### config.mk
export PLATFORM = ihp-sg13g2
export DESIGN_NAME = li_encoder
export DESIGN_NICKNAME = d
export VERILOG_FILES = /design/src/rtl/li_pkg.sv /design/src/rtl/li_split.sv /design/src/rtl/li_encoder.sv
export SDC_FILE = /design/constraint.sdc
export NUM_CORES = 1
export LEC_CHECK = 0
export BUFFER_PORTS_ARGS = -buffer_cell sg13g2_buf_2
export CAP_MARGIN = 5
export CORE_MARGIN = 25
export CORE_UTILIZATION = 54
export CTS_BUF_LIST = sg13g2_buf_2 sg13g2_buf_4 sg13g2_buf_8
export DETAILED_ROUTE_END_ITERATION = 16
export PLACE_DENSITY = 0.81
export SLEW_MARGIN = 20
export SYNTH_ARGS = -nofsm -noshare
export SYNTH_HDL_FRONTEND = slang
export SYNTH_SLANG_ARGS = --single-unit
### constraint.sdc
create_clock -name clk -period 1.4 [get_ports clk]
set_input_delay 0 -clock clk [delete_from_list [all_inputs] [get_ports clk]]
set_output_delay 0 -clock clk [all_outputs]
set_load 0.01 [all_outputs]
### src/rtl/li_pkg.sv
// Shared RV32I encoding constants and load-immediate FSM states.
// Also holds the LUI/ADDI word builders used by the encoder.
package li_pkg;

  localparam logic [6:0] OP_LUI   = 7'b0110111;
  localparam logic [6:0] OP_OPIMM = 7'b0010011;
  localparam logic [2:0] F3_ADDI  = 3'b000;

  typedef enum logic [1:0] {
    ST_IDLE = 2'd0,
    ST_LUI  = 2'd1,
    ST_ADDI = 2'd2
  } li_state_e;

  function automatic logic [31:0] enc_lui(
    input logic [19:0] hi,
    input logic [4:0]  rd
  );
    return {hi, rd, OP_LUI};
  endfunction

  function automatic logic [31:0] enc_addi(
    input logic [11:0] lo,
    input logic [4:0]  rs1,
    input logic [4:0]  rd
  );
    return {lo, rs1, F3_ADDI, rd, OP_OPIMM};
  endfunction

endpackage

### src/rtl/li_split.sv
// Splits a 32-bit constant into LUI/ADDI fields.
// hi is rounded so that the sign-extended lo restores the value.
module li_split (
  input  logic [31:0] i_value,
  output logic [19:0] o_hi,
  output logic [11:0] o_lo
);

  logic [31:0] w_round;

  assign w_round = i_value + 32'h0000_0800;
  assign o_hi    = w_round[31:12];
  assign o_lo    = i_value[11:0];

endmodule

### src/rtl/li_encoder.sv
// Load-immediate encoder: turns a 32-bit constant and rd into
// one or two RV32I words (LUI and/or ADDI) over a valid/ready stream.
module li_encoder
  import li_pkg::*;
#(
  parameter bit ENABLE_SHORT = 1'b1
) (
  input  logic        clk,
  input  logic        rst_n,
  input  logic        in_valid,
  output logic        in_ready,
  input  logic [31:0] in_value,
  input  logic [4:0]  in_rd,
  output logic        out_valid,
  input  logic        out_ready,
  output logic [31:0] out_instr,
  output logic        out_last
);

  li_state_e   r_state;
  li_state_e   w_next;
  logic [31:0] r_value;
  logic [4:0]  r_rd;
  logic [31:0] r_instr;
  logic        r_last;

  logic [19:0] w_hi;
  logic [11:0] w_lo;
  logic        w_accept;
  logic        w_fire;
  logic        w_hi_zero;
  logic        w_lo_zero;
  logic [31:0] w_first_instr;
  logic        w_first_last;
  li_state_e   w_first_state;

  li_split u_split (
    .i_value (in_value),
    .o_hi    (w_hi),
    .o_lo    (w_lo)
  );

  assign in_ready  = (r_state == ST_IDLE);
  assign out_valid = (r_state != ST_IDLE);
  assign out_instr = r_instr;
  assign out_last  = r_last;
  assign w_accept  = in_valid & in_ready;
  assign w_fire    = out_valid & out_ready;

  // Mutually exclusive so the priority decoder below stays unique.
  assign w_hi_zero = ENABLE_SHORT & (w_hi == 20'd0);
  assign w_lo_zero = ENABLE_SHORT & ~w_hi_zero & (w_lo == 12'd0);

  always_comb begin
    w_first_instr = enc_lui(w_hi, in_rd);
    w_first_last  = 1'b0;
    w_first_state = ST_LUI;
    unique case (1'b1)
      w_hi_zero: begin
        w_first_instr = enc_addi(w_lo, 5'd0, in_rd);
        w_first_last  = 1'b1;
        w_first_state = ST_ADDI;
      end
      w_lo_zero: begin
        w_first_last  = 1'b1;
      end
      default: begin
        w_first_last  = 1'b0;
      end
    endcase
  end

  always_comb begin
    w_next = r_state;
    unique case (r_state)
      ST_IDLE: begin
        if (w_accept) w_next = w_first_state;
      end
      ST_LUI: begin
        if (w_fire) w_next = r_last ? ST_IDLE : ST_ADDI;
      end
      ST_ADDI: begin
        if (w_fire) w_next = ST_IDLE;
      end
      default: w_next = ST_IDLE;
    endcase
  end

  always_ff @(posedge clk or negedge rst_n) begin
    if (!rst_n) begin
      r_state <= ST_IDLE;
    end else begin
      r_state <= w_next;
    end
  end

  always_ff @(posedge clk or negedge rst_n) begin
    if (!rst_n) begin
      r_value <= 32'd0;
      r_rd    <= 5'd0;
      r_instr <= 32'd0;
      r_last  <= 1'b0;
    end else if (w_accept) begin
      r_value <= in_value;
      r_rd    <= in_rd;
      r_instr <= w_first_instr;
      r_last  <= w_first_last;
    end else if (w_fire && r_state == ST_LUI && !r_last) begin
      // Second word adds the low part onto the LUI result in rd.
      r_instr <= enc_addi(r_value[11:0], r_rd, r_rd);
      r_last  <= 1'b1;
    end
  end

endmodule

**Yosys cells after proc, flatten, opt, wreduce, memory -nomap -nowiden**

Index checks and enable logic that the tools add are counted.

- Bits of input ports: 41
- Output and inout port bits: 35
- Register bits: 52
- Word-level logic and storage cells: 37

- Equality and inequality tests: 5
- Mux-type cells: 12
- Add/sub/neg operators: 1
- Bitwise logic cells: 4
- Reductions and logical operators: 10

Operators by type and width:

| cell | number |
|---|---|
| 32-bit two-way mux | 3 |
| 32-bit by 12-bit adder with 32-bit output (second input constant) | 1 |
| 20-bit logical NOT | 1 |
| 12-bit logical NOT | 1 |
| 2-bit two-way mux | 5 |
| 2-bit one-hot mux with 3 select lines | 1 |
| 2-bit inequality test (second input constant) | 2 |
| 2-bit nonzero test | 2 |
| 1-bit AND | 3 |
| 1-bit two-way mux | 3 |
| 3-bit AND reduction | 1 |
| 2-bit by 1-bit == test with 1-bit output (second input constant) | 1 |
| 2-bit == test (second input constant) | 1 |
| 1-bit logical AND | 2 |
| 2-bit logical NOT | 1 |
| 2-bit by 1-bit inequality test with 1-bit output (second input constant) | 1 |
| 2-bit OR reduction | 1 |
| 1-bit logical NOT | 1 |
| 1-bit NOT | 1 |

**Depth between registers and ports, before layout**

Gate-level depths: netlist (run 1).

- Depth after elaboration: 7
- Mapped depth: 8

**Modules after synthesis**

A second synthesis (run 1) with hierarchy kept.

- Cell total of the unflattened synthesis: 266
- Area total of the unflattened synthesis: 4528.6 um2

By module, submodules not included:

| module | cells each | area an instance (um2) | instances |
|---|---|---|---|
| li_encoder | 207 | 3904.4 | 1 |
| li_split | 59 | 624.2 | 1 |

**Worst setup path before layout (run 1)**

Ideal clock, no wire load.

- Kind: register to register
- Start: reg r_last (netlist: out_last)
- End: reg r_instr[23] (netlist: out_instr[23])
- Data required time: 1.281 ns
- Clock period less this slack: 1.220 ns
- Buffers on the path: 1
- Arrival time: 1.101 ns
- Setup slack: 0.180 ns
- Cell stages (with the launch flop): 8
- Cell sequence: dfrbpq_1 nand3b_1 nor2_1 buf_1 mux2_1 nand2_1 o21ai_1 a21o_1

- Longest elaborated chain between the ends: 3

RTL lines:

| element | line | source |
|---|---|---|
| from (decl) | li_encoder.sv:25 | `logic r_last;` |
| from (signal assigned) | li_encoder.sv:107 | `r_last <= w_first_last;` |
| 1-bit logical NOT | li_encoder.sv:108 | `end else if (w_fire && r_state == ST_LUI && !r_last) begin` |
| 1-bit logical AND | li_encoder.sv:108 |  |
| 2-bit nonzero test (no source line) | n/a |  |
| to (signal assigned) | li_encoder.sv:106 | `r_instr <= w_first_instr;` |
| to (signal assigned) | li_encoder.sv:110 | `r_instr <= enc_addi(r_value[11:0], r_rd, r_rd);` |
| to (decl) | li_encoder.sv:24 | `logic [31:0] r_instr;` |

No other way between the ends.
A chain may end at the register's enable or synchronous reset.

**Final worst setup path (run 1)**

- Start: reg r_state[0]
- End: reg r_instr[29] (netlist: out_instr[29])

- Longest elaborated chain between the ends: 5

RTL lines:

| element | line | source |
|---|---|---|
| from (decl) | li_encoder.sv:20 | `li_state_e r_state;` |
| from (signal assigned) | li_encoder.sv:93 | `r_state <= w_next;` |
| 2-bit nonzero test | li_encoder.sv:44 | `assign out_valid = (r_state != ST_IDLE);` |
| 1-bit AND | li_encoder.sv:48 | `assign w_fire = out_valid & out_ready;` |
| 1-bit logical AND (2 in a row) | li_encoder.sv:108 |  |
| 2-bit nonzero test (no source line) | n/a |  |

Several ways; a longest one is shown, not always the timed one.

==> results.env, run 1 <==
ROUTE.LAYER.METAL2.WL_UM=5640
FINALCLOCKSKEW_NS=0.00298
CTSHTREEMAXLEVEL=3
POSTSYNTHREGISTERBITS=47
CAP_VIOL_MAX_COUNT=0
NET-SWITCHING-POWER_mW=1.26
TRITONCTS_CLOCK_TREE='done'
TIMING.CRITICAL_PATH.REQUIRED_NS=1.49
NUMBER_OF_WELL_TAPS=0
CTS_POST_SETUP_BUFFERS_INSERTED=0
DRV_SLEW=0
LARGEST_NET_DEGREE_AT_THE_START_OF_GLOBAL_ROUTING=9
DETAIL_ROUTE.FIRST_PASS.ITERATIONS=4
ROUTABILITYCONGESTION=0.526
POWER.TOTAL_mW=5.14
CLOCK_POWER_SHARE_PCT=10.1
SHARE_SEQ_OF_TOTAL_POWER_PCT=56.9
DRIVE_GT1_SHARE_PCT=25.6
TIMING.SETUP.TNS_NS=0
WORST-SETUP-PATH-TYPE='reg2reg'
NUMCTSBUFFERS=9
POST_CTS_CLOCK_SLEW_AT_THE_LAUNCH_AND_CAPTURE_REGISTERS_OF_THE_WORST_SETUP_AND_HOLD_PATHS_NS=0.04
PLACE_WS_NS=0.0236
POWER_PER_CELL_AREA_nW_PER_UM2=893
CHIPHEIGHT_UM=142
GRT_REMAINING_OVERFLOW=0
DR_TOTAL_VIAS=2138
MIN_PERIOD_OVER_PERIOD_PCT=86.5
YOSYS.CELL_TYPES.COUNT=29
FIRST_GLOBAL_VIAS=2295
DETAILED_PLACE_HPWL_UM=8340
PERIOD_MINUS_SLACK_NS=1.21
SYNTH_WARNINGS=1
SETUP.WORST_PATH.START_CLASS='flip-flop'
DRV_FANOUT=0
DETAILED_PLACE.AREA_UM2=5340
METAL4WIRELENGTH_UM=190
YS_TOP_CELLS_BY_AREA='dfrbpq_1 50%, mux2_1 15%, o21ai_1 4.2%, nand2_1 3.7%, xnor2_1 3.2%'
CRITICAL_PATH_PEAK_FANOUT=8
NNETSFINAL=398
CLOCK_TREE.ROOT_CELL='buf_4'
POST_SYNTH_INST_COUNT=241
INTPOWER_mW=3.89
MAXCLOCKFREQUENCY_MHz=826
MAX_SLEW_MARGIN_PCT=89.8
SYN_TO_FINAL_GROWTH_PCT=26.0
GRT_FIRST_PASS_WIRELENGTH_UM=15800
POWER.STATIC_LEAKAGE_nW=174
MIN-DELAY-PATH-CLASS='in2reg'
SETUP-VIOLATIONS-FINAL=0
IOS=76
SYNTH_SEQ_AREA_SHARE_PCT=50.4
ROUTE.FINAL.WIRE_LENGTH_UM=10300
DIE_X_UM=142
DIE-AREA_UM2=20200
FILLCELLCOUNT=363
CLKSINKCOUNT=47
ARRIVAL_NS=1.30
GR-USAGE-ALL-LAYERS_PCT=7.22
RSZ0062_AT_GRT='no'
FINAL-HOLD-VIOLATION-COUNT=0
FP-ROW-COUNT=23
OUTCOME='completed'
NETLIST_AREA_UM2=4570
POSTSYNTHAREAPERCELL_UM2=18.9
INITIAL_CORE_UTIL_PCT=57.6
SYNTH_LARGEST_TYPE_AREA_FRACTION_PCT=50.4
ROUTED_LENGTH_ON_METAL3_UM=4490
POWER.SHARE.COMBINATIONAL_PCT=33.0
CELL_TYPE_WITH_THE_LARGEST_TOTAL_AREA_AFTER_SYNTHESIS='dfrbpq_1'
VDD.IR_DROP.WORST_mV=5.39
POST-ROUTE-WORST-SETUP-SLACK_NS=0.189
ANTENNA_CELLS_INSERTED=0
ANTENNA_VIOLATING_NETS_POST_ROUTE=0
VIAS_PER_CELL=6.01
CTS_BUFFER_DEPTH=2
DRT_DRC_VIOLATIONS_LEFT=0
CRIT_PATH_END_KIND='flip-flop'
DETAILEDROUTE.FIRSTITERATIONVIOLATIONS=177
AREA_INSIDE_THE_CORE_BOUNDARY_UM2=7930
WORSTMARGINPINSLEW_NS=0.257
POST_CTS_RESIZE_COUNT=0
INITIAL_ANTENNA_VIOLATION_COUNT=0
HOLDBUFCOUNTCTS=17
SWITCHING_SHARE_PCT=24.4
STDCELL_AREA_UM2=5760
DETAIL_ROUTE.WL_PER_CELL_UM=29.0
PLACE.PORT_BUFFERS=73
CLK_LATENCY_NS=0.22
Yosys cell counts:
library cell and n:
tielo 1, buf_1 12, nor4_1 8, or4_2 1, nor2b_1 3, xnor2_1 10, nor3_1 3, and4_1 1
dfrbpq_1 47, buf_8 1, o21ai_1 21, nand3b_1 3, or2_1 4, a21o_1 10, inv_1 5, nand4_1 7
xor2_1 10, nor2_1 8, or3_1 1, buf_2 2, nand2b_1 4, mux2_1 39, nand2_1 23, nand3_1 5
nor4_2 2, and3_1 1, a21oi_1 6, and2_1 2, or3_2 1
flip-flops by register name (all words and copies together) (netlist names):
signal	count
out_instr	27
r_rd	5
out_last	1
r_state	2
r_value	12
per-stage QoR:
step / hold slack (ns) / util, % / std cells
3_3_place_gp: 0.194 / 67.4 / 329
3_5_place_dp: 0.199 / 67.4 / 329
6_report: 0.0102 / 72.6 / 356
2_1_floorplan: 0.0970 / - / 242
4_1_cts: 0.00414 / 72.6 / 356
5_1_grt: 0.00295 / 72.6 / 356
power by group through the flow:
stage	sequential, mW	combinational, mW	clock, mW
4_1_cts	2.93	1.71	0.528
3_5_place_dp	2.95	1.67	0
3_3_place_gp	2.93	1.64	0
6_report	2.93	1.70	0.519
2_1_floorplan	2.96	0.958	0
5_1_grt	2.98	1.87	0.575
critical path, cell delays in order, from the launching register on:
cell      delay [ns]
dfrbpq_1        0.21
nand2b_1        0.13
nor2_1          0.09
buf_2           0.18
buf_1           0.22
nand2_1         0.13
o21ai_1         0.12
worst paths after layout:
| path | from | end | cells after the start | slack, ns |
|---|---|---|---|---|
| max in group asynchronous | rst_n | out_instr[17] | 3 | 0.89 |
| worst min-delay path | out_ready | r_state[0] | 3 | 0.01 |
| worst max-delay path | r_state[0] | out_instr[29] | 6 | 0.19 |
| worst max register to register | r_state[0] | out_instr[29] | 6 | 0.19 |
| min in group asynchronous | rst_n | r_state[1] | 1 | 0.02 |
| worst min register to register | out_instr[14] | out_instr[14] | 2 | 0.29 |
cell type report:
class | count | area, um^2 | area share (%)
sequential | 47 | 2300 | 40.0
multi-input combinational | 173 | 2100 | 36.5
timing repair buffer | 119 | 1170 | 20.4
clock buffer | 9 | 131 | 2.27
inverter | 5 | 27.2 | 0.473
tie | 2 | 14.5 | 0.252
clock inverter | 1 | 5.44 | 0.0946
per-layer routing:
layer   vias to the layer above  global-route usage (%)  share of wire (%)
Metal1                     1112                       -                  -
Metal2                      967                    19.0                 55
Metal3                       55                    10.9                 43
Metal4                        4                       0                1.8
Metal5                        -                       0              0.097
kinds of logic after synthesis:
| kind of cell | synth area share (%) |
|---|---|
| compound gates | 8.14 |
| xor+xnor | 6.36 |
| buf+inv | 3.42 |
| flops | 50.4 |
| mux | 15.5 |
| other cells | 0.159 |
| simple gates | 16.0 |
layout by cell type (no fill, tap or decap), drive strengths merged, types with 5 or more instances in the layout:
cell type / n
dfrbpq: 47
nand4: 7
inv: 6
nor4: 10
nor2: 8
mux2: 39
xor2: 10
dlygate4sd3: 17
o21ai: 21
buf: 111
nand3: 5
a21oi: 6
a21o: 10
xnor2: 10
nand2: 23
No activity file was read; power rests on OpenSTA's default activity.
==> run 2: changes to the inputs <==
Settings changed: CAP_MARGIN 5 to 20, CELL_PAD_IN_SITES_DETAIL_PLACEMENT set to 1, CELL_PAD_IN_SITES_GLOBAL_PLACEMENT set to 1, CORE_UTILIZATION 54 to 43, PLACE_DENSITY 0.81 to 0.8, REMOVE_ABC_BUFFERS set to 1.
==> run 2 against run 1 <==
Clock skew increased by 0.0071 ns. Combinational power hardly changed. Sequential cell count unchanged. Hold slack worse by 0.0019 ns. Utilization is 15 points lower. First-iteration DRC count shrank 29%. Clock power rose by 5.0%. Die area is 16% higher. Critical endpoint is now out_instr[24]. Highest routed layer unchanged.
==> results.env, run 2 (synthesized netlist as in run 1, its figures left out) <==
POST-ROUTE-WORST-SETUP-SLACK_NS=0.172  # was 0.189 ns
ROUTE.FINAL.WIRE_LENGTH_UM=11400  # was 10300 um
GRT_REMAINING_OVERFLOW=0  # unchanged
SWITCHING_SHARE_PCT=24.9  # was 24.4%
NUMBER_OF_WELL_TAPS=0  # unchanged
CLOCK_TREE.ROOT_CELL='buf_4'  # unchanged
HOLD_SLACK_NS=0.00829  # was 0.0102 ns
AREA_INSIDE_THE_CORE_BOUNDARY_UM2=10000  # was 7930 um^2
NNETSFINAL=403  # was 398
VDD.IR_DROP.WORST_mV=7.21  # was 5.39 mV
STARTPOINT='r_state[0]'  # unchanged
SHARE_SEQ_OF_TOTAL_POWER_PCT=56.4  # was 56.9%
DETAIL_ROUTE.FIRST_PASS.ITERATIONS=4  # unchanged
CLOCK_POWER_SHARE_PCT=10.5  # was 10.1%
GR-USAGE-ALL-LAYERS_PCT=6.63  # was 7.22%
RSZ0062_AT_GRT='no'  # unchanged
DIE_X_UM=153  # was 142 um
MIN-DELAY-PATH-CLASS='in2reg'  # unchanged
CRITICAL_PATH_PEAK_FANOUT=8  # unchanged
CLKSINKCOUNT=47  # unchanged
METAL4WIRELENGTH_UM=116  # was 190 um
POST_CTS_CLOCK_SLEW_AT_THE_LAUNCH_AND_CAPTURE_REGISTERS_OF_THE_WORST_SETUP_AND_HOLD_PATHS_NS=0.05  # was 0.04 ns
CHIPHEIGHT_UM=153  # was 142 um
CTS_BUFFER_DEPTH=2  # unchanged
FP-ROW-COUNT=26  # was 23
WORSTMARGINPINSLEW_NS=0.250  # was 0.257 ns
CRITICAL_PATH.REG2REG.ENDPOINT='out_instr[24]'  # was out_instr[29]
FIRST_GLOBAL_VIAS=2395  # was 2295
R2R-START='r_state[0]'  # unchanged
DR_TOTAL_VIAS=2142  # was 2138
DRV_FANOUT=0  # unchanged
SETUP-VIOLATIONS-FINAL=0  # unchanged
TIMING.CRITICAL_PATH.REQUIRED_NS=1.52  # was 1.49 ns
POWER.STATIC_LEAKAGE_nW=267  # was 174 nW
DIE-AREA_UM2=23400  # was 20200 um^2
ANTENNA_VIOLATING_NETS_POST_ROUTE=0  # unchanged
PLACE_WS_NS=0.0181  # was 0.0236 ns
SETUP.WORST_PATH.START_CLASS='flip-flop'  # unchanged
MAXCLOCKFREQUENCY_MHz=815  # was 826 MHz
NET-SWITCHING-POWER_mW=1.29  # was 1.26 mW
ANTENNA_CELLS_INSERTED=0  # unchanged
CRITICAL_PATH_CELL_BY_CELL='nand3b_1 -> nor2_1 -> buf_2 -> mux2_1 -> nand2_1 -> o21ai_1 -> a21o_1'  # was nand2b_1 -> nor2_1 -> buf_2 -> buf_1 -> nand2_1 -> o21ai_1
MAX_SLEW_MARGIN_PCT=90.0  # was 89.8%
SYN_TO_FINAL_GROWTH_PCT=27.8  # was 26.0%
WORSTHOLDENDPOINT='out_instr[16]'  # was r_state[0]
ROUTABILITYCONGESTION=0.524  # was 0.526
R2R_SETUP_SLK_NS=0.17  # was 0.19 ns
DETAILED_PLACE_HPWL_UM=9230  # was 8340 um
FINAL-HOLD-VIOLATION-COUNT=0  # unchanged
FINALCLOCKSKEW_NS=0.0101  # was 0.00298 ns
CTSHTREEMAXLEVEL=3  # unchanged
GRT_FIRST_PASS_WIRELENGTH_UM=17100  # was 15800 um
DETAILEDROUTE.FIRSTITERATIONVIOLATIONS=125  # was 177
POWER.SHARE.COMBINATIONAL_PCT=33.0  # about the same
OUTCOME='completed'  # unchanged
PLACE.PORT_BUFFERS=73  # unchanged
CRIT_PATH_END_KIND='flip-flop'  # unchanged
LARGEST_NET_DEGREE_AT_THE_START_OF_GLOBAL_ROUTING=9  # unchanged
ARRIVAL_NS=1.35  # was 1.30 ns
ROUTED_LENGTH_ON_METAL3_UM=5310  # was 4490 um
INITIAL_ANTENNA_VIOLATION_COUNT=0  # unchanged
WORSTHOLDSTART='in_value[16]'  # was out_ready
INTPOWER_mW=3.89  # about the same
ROUTE.LAYER.METAL2.WL_UM=5920  # was 5640 um
CRITICAL_PATH.MAX_STAGE_DELAY_NS=0.22  # about the same
POWER_PER_CELL_AREA_nW_PER_UM2=887  # was 893 nW/um^2
R2R_CELLS=7  # was 6
CLK_LATENCY_NS=0.24  # was 0.22 ns
DRT_DRC_VIOLATIONS_LEFT=0  # unchanged
MOST-COMMON-LAYOUT-CELLS='78 x buf_2, 47 x dfrbpq_1, 39 x mux2_1, 24 x buf_1, 23 x nand2_1'  # was 77 x buf_2, 47 x dfrbpq_1, 39 x mux2_1, 24 x buf_1, 23 x nand2_1
DRIVE_GT1_SHARE_PCT=26.0  # was 25.6%
FIN_UTIL_PCT=58.1  # was 72.6%
PERIOD_MINUS_SLACK_NS=1.23  # was 1.21 ns
INITIAL_CORE_UTIL_PCT=45.4  # was 57.6%
MOSTFREQUENTLAYOUTCELL='buf_2'  # unchanged
HOLDPATHSTAGES=3  # unchanged
LARGEST_REGISTER_FFS=27  # unchanged
DETAIL_ROUTE.WL_PER_CELL_UM=31.5  # was 29.0 um
MIN_PERIOD_OVER_PERIOD_PCT=87.7  # was 86.5%
CAP_VIOL_MAX_COUNT=0  # unchanged
IOS=76  # unchanged
VIAS_PER_CELL=5.93  # was 6.01
WORST-SETUP-PATH-TYPE='reg2reg'  # unchanged
SLOWEST_CELL_ON_THE_CRITICAL_PATH='dfrbpq_1'  # was buf_1
DRV_SLEW=0  # unchanged
NUMCTSBUFFERS=9  # unchanged
TRITONCTS_CLOCK_TREE='done'  # unchanged
[run 2: cell types whose count changed in the layout (fill, tap and decap cells not counted)]
cell / delta
buf_2: +1
dlygate4sd3_1: +2
buf_4: +1
buf_8: +1
[run 2: layer usage]
layer | share of wire, % | vias up | global-route usage [%]
Metal5 | 0.035 | - | 0
Metal4 | 1.0 | 2 | 0.0770
Metal3 | 47 | 17 | 10.7
Metal2 | 52 | 1002 | 16.3
Metal1 | - | 1121 | -
[run 2: layout make-up]
class / instances / area (um^2)
tie: 2 / 14.5
timing repair buffer: 124 / 1250
fill: 648 / 4210
inverter: 5 / 27.2
sequential: 47 / 2300
clock buffer: 9 / 131
clock inverter: 1 / 5.44
multi-input combinational: 173 / 2100
[run 2: power groups by stage]
stage	Clock, mW	Combinational, mW	Sequential [mW]
2_1_floorplan	0	0.939	2.97
3_3_place_gp	0	1.66	2.93
3_5_place_dp	0	1.70	2.95
4_1_cts	0.552	1.74	2.93
5_1_grt	0.608	1.89	2.97
6_report	0.545	1.71	2.92
[run 2: worst max-delay path by stage]
stage               endpoint  slack [ns]  depth (start not counted)
2_1_floorplan  out_instr[20]       -0.16                          6
5_1_grt        out_instr[24]        0.07                          7
4_1_cts        out_instr[24]        0.18                          7
6_report       out_instr[24]        0.17                          7
3_5_place_dp   out_instr[28]        0.02                          8
3_3_place_gp   out_instr[27]        0.09                          8
[run 2: what timing repair did]
item | CTS | global route
setup buffers | 0 | 0
endpoints found under the hold margin | 28 | 6
setup endpoints to repair | 0 | 0
resized for setup | 0 | 0
hold buffers | 17 | 2
[run 2: per-stage QoR]
stage,cells,power (mW),TNS (ns),area (um^2)
finish,361,5.18,0,5840
global route,361,5.48,0,5840
CTS,359,5.22,0,5800
detailed placement,332,4.64,0,5390
global placement,332,4.59,0,5390
floorplan,227,3.91,-1.73,4450
[run 2: critical path, delay by kind of cell (launching register included)]
family	cells	cell delay (ns)
buffers and inverters	1	0.20
AND/OR/NAND/NOR	3	0.34
AO/OA/AOI/OAI	2	0.17
flip-flops	1	0.22
multiplexers	1	0.19
==> run 3: changes to the inputs <==
Settings changed: CORE_UTILIZATION 43 to 47, PLACE_DENSITY 0.8 to 0.87.
Clock period 1.4 ns to 1.5 ns, I/O delays scaled along.
==> run 3 against run 2 <==
Register-to-register slack gained 0.03 ns. Sequential cell count is the same. Clock skew shrank 0.0035 ns. Utilization grew 4.0 points. Combinational power shrank 7%. Global-route usage grew 0.53 points. Via count grew 0.33%. Largest cell class unchanged. Largest power group unchanged.
==> results.env, run 3 (synthesized netlist as in run 1, its figures left out) <==
OUTCOME='completed'  # unchanged
CTS_BUFFER_DEPTH=2  # unchanged
POWER.SHARE.COMBINATIONAL_PCT=33.0  # about the same
POWER.STATIC_LEAKAGE_nW=223  # was 267 nW
CRITICAL_PATH_CELL_BY_CELL='nand3b_1 -> nor2_1 -> buf_2 -> buf_1 -> mux2_1 -> nand2_1 -> o21ai_1'  # was nand3b_1 -> nor2_1 -> buf_2 -> mux2_1 -> nand2_1 -> o21ai_1 -> a21o_1
DETAIL_ROUTE.FIRST_PASS.ITERATIONS=4  # unchanged
SETUP-VIOLATIONS-FINAL=0  # unchanged
INITIAL_ANTENNA_VIOLATION_COUNT=0  # unchanged
WORSTHOLDSTART='in_value[14]'  # was in_value[16]
WORST-SETUP-PATH-TYPE='reg2reg'  # unchanged
CRIT_FAMILY='buffers and inverters'  # was simple AND/OR/NAND/NOR gates
FIN_CELLS=356  # was 361
CTS_POST_SETUP_BUFFERS_INSERTED=0  # unchanged
TIMING.CRITICAL_PATH.REQUIRED_NS=1.61  # was 1.52 ns
NNETSFINAL=398  # was 403
DIE-AREA_UM2=22100  # was 23400 um^2
HOLDPATHSTAGES=3  # unchanged
CLOCK_TREE.ROOT_CELL='buf_4'  # unchanged
R2R_SETUP_SLK_NS=0.20  # was 0.17 ns
GRT_USE_METAL3_PCT=11.8  # was 10.7%
PLACE.PORT_BUFFERS=73  # unchanged
R2R_CELLS=7  # unchanged
SWITCHING_SHARE_PCT=25.1  # was 24.9%
AREA.SEQUENTIAL_UM2=2300  # unchanged
CLOCK_POWER_SHARE_PCT=10.3  # was 10.5%
CRITICAL_PATH.MAX_STAGE_DELAY_NS=0.23  # was 0.22 ns
CRITICAL_PATH_PEAK_FANOUT=8  # unchanged
CTSHTREEMAXLEVEL=3  # unchanged
PLACE_WS_NS=0.0604  # was 0.0181 ns
CRITICAL_PATH.REG2REG.ENDPOINT='out_instr[19]'  # was out_instr[24]
WORSTMARGINPINSLEW_NS=0.281  # was 0.250 ns
CRIT_PATH_END_KIND='flip-flop'  # unchanged
VDD.IR_DROP.WORST_mV=9.55  # was 7.21 mV
POST_CTS_RESIZE_COUNT=0  # unchanged
DETAILEDROUTE.FIRSTITERATIONVIOLATIONS=97  # was 125
FINALCLOCKSKEW_NS=0.00655  # was 0.0101 ns
ARRIVAL_NS=1.40  # was 1.35 ns
MULTI_INPUT_COMB_AREA_UM2=2100  # unchanged
DRIVE_GT1_SHARE_PCT=24.7  # was 26.0%
HOLDBUFCOUNTCTS=18  # was 17
POST_CTS_CLOCK_SLEW_AT_THE_LAUNCH_AND_CAPTURE_REGISTERS_OF_THE_WORST_SETUP_AND_HOLD_PATHS_NS=0.05  # about the same
FP-ROW-COUNT=25  # was 26
INTPOWER_mW=3.61  # was 3.89 mW
FILLCELLCOUNT=586  # was 648
POWER.TOTAL_mW=4.82  # was 5.18 mW
GRT_REMAINING_OVERFLOW=0  # unchanged
CLKSINKCOUNT=47  # unchanged
ANTENNA_CELLS_INSERTED=0  # unchanged
R2R-START='r_state[0]'  # unchanged
CLK_LATENCY_NS=0.23  # was 0.24 ns
FIN_UTIL_PCT=62.1  # was 58.1%
LARGEST_REGISTER_FFS=27  # unchanged
DRV_FANOUT=0  # unchanged
ANTENNA_VIOLATING_NETS_POST_ROUTE=0  # unchanged
SLOWEST_CELL_ON_THE_CRITICAL_PATH='buf_1'  # was dfrbpq_1
AREA_INSIDE_THE_CORE_BOUNDARY_UM2=9250  # was 10000 um^2
IOS=76  # unchanged
PERIOD_MINUS_SLACK_NS=1.30  # was 1.23 ns
FIRST_GLOBAL_VIAS=2349  # was 2395
STARTPOINT='r_state[0]'  # unchanged
MAXCLOCKFREQUENCY_MHz=771  # was 815 MHz
MOST-COMMON-LAYOUT-CELLS='75 x buf_2, 47 x dfrbpq_1, 39 x mux2_1, 26 x buf_1, 23 x nand2_1'  # was 78 x buf_2, 47 x dfrbpq_1, 39 x mux2_1, 24 x buf_1, 23 x nand2_1
GRT_FIRST_PASS_WIRELENGTH_UM=17200  # was 17100 um
DETAIL_ROUTE.WL_PER_CELL_UM=31.8  # was 31.5 um
GLOBAL_ROUTE.USAGE.METAL2_PCT=17.4  # was 16.3%
DR_TOTAL_VIAS=2149  # was 2142
WORSTHOLDENDPOINT='out_instr[14]'  # was out_instr[16]
MAX_SLEW_MARGIN_PCT=88.8  # was 90.0%
RSZ0062_AT_GRT='no'  # unchanged
DRT_DRC_VIOLATIONS_LEFT=0  # unchanged
CHIPHEIGHT_UM=149  # was 153 um
TRITONCTS_CLOCK_TREE='done'  # unchanged
SHARE_SEQ_OF_TOTAL_POWER_PCT=56.8  # was 56.4%
VIAS_PER_CELL=6.04  # was 5.93
SYN_TO_FINAL_GROWTH_PCT=25.8  # was 27.8%
GR-USAGE-ALL-LAYERS_PCT=7.16  # was 6.63%
ROUTE.FINAL.WIRE_LENGTH_UM=11300  # was 11400 um
GROUTE.LAYER.METAL4.USAGE_PCT=0  # was 0.0770%
MOSTFREQUENTLAYOUTCELL='buf_2'  # unchanged
INITIAL_CORE_UTIL_PCT=49.4  # was 45.4%
NUMBER_OF_WELL_TAPS=0  # unchanged
MIN-DELAY-PATH-CLASS='in2reg'  # unchanged
POST-ROUTE-WORST-SETUP-SLACK_NS=0.203  # was 0.172 ns
LARGEST_NET_DEGREE_AT_THE_START_OF_GLOBAL_ROUTING=9  # unchanged
SETUP.WORST_PATH.START_CLASS='flip-flop'  # unchanged
DPL.CELL_COUNT=328  # was 332
MOST_CONGESTED_LAYER_REPORTED_BY_GLOBAL_ROUTING='Metal2'  # unchanged
CAP_VIOL_MAX_COUNT=0  # unchanged
POWER_PER_CELL_AREA_nW_PER_UM2=839  # was 887 nW/um^2
DETAILED_PLACE_HPWL_UM=9150  # was 9230 um
CRITICAL_PATH.N_BUFFERS_INVERTERS=2  # was 1
ROUTABILITYCONGESTION=0.543  # was 0.524
DIE_X_UM=149  # was 153 um
FINAL-HOLD-VIOLATION-COUNT=0  # unchanged
DRV_SLEW=0  # unchanged
NET-SWITCHING-POWER_mW=1.21  # was 1.29 mW
NUMCTSBUFFERS=9  # unchanged
MIN_PERIOD_OVER_PERIOD_PCT=86.5  # was 87.7%
==> run 3: changes by cell type in the layout (fill, tap and decap cells not counted) <==
cell / before / now
dlygate4sd3_1: 19 / 18
buf_8: 2 / 0
buf_4: 10 / 9
buf_2: 78 / 75
buf_1: 24 / 26
==> run 3: per-stage QoR <==
step,hold slack [ns],TNS [ns],area [um^2]
final,0.0152,0,5740
after global routing,0.00834,0,5740
after CTS,0.0128,0,5740
after detailed placement,0.203,0,5310
after global placement,0.199,0,5310
after floorplan,0.0970,-0.530,4450
==> run 3: power by group through the flow <==
stage / registers (mW) / clock network (mW) / logic (mW)
2_1_floorplan: 2.77 / 0 / 0.876
3_3_place_gp: 2.74 / 0 / 1.52
3_5_place_dp: 2.76 / 0 / 1.57
4_1_cts: 2.74 / 0.501 / 1.61
5_1_grt: 2.79 / 0.548 / 1.75
6_report: 2.74 / 0.495 / 1.59
==> run 3: tightest hold or removal path, delay by kind of cell <==
family / cells / cell delay, ns
XOR/XNOR: 1 / 0.09
buffers and inverters: 1 / 0.08
AO/OA/AOI/OAI: 1 / 0.05
==> run 3: worst max-delay path by stage <==
| stage | endpoint | depth (start not counted) |
|---|---|---|
| 2_1_floorplan | out_instr[20] | 6 |
| 3_3_place_gp | out_instr[22] | 8 |
| 3_5_place_dp | out_instr[21] | 8 |
| 4_1_cts | out_instr[19] | 7 |
| 5_1_grt | out_instr[30] | 8 |
| 6_report | out_instr[19] | 7 |
==> run 3: cell type report <==
| type | count | area share [%] |
|---|---|---|
| multi-input cells | 173 | 36.6 |
| clock buffers | 9 | 2.27 |
| repair buffers | 119 | 20.2 |
| inverters | 5 | 0.474 |
| clock inverters | 1 | 0.0948 |
| flip-flops and latches | 47 | 40.1 |
| tie cells | 2 | 0.253 |
==> run 3: layer usage <==
layer   wire length (um)  vias to the layer above
Metal1                 -                     1110
Metal2              5780                     1020
Metal3              5400                       19
Metal4               136                        0
Metal5                 0                        -
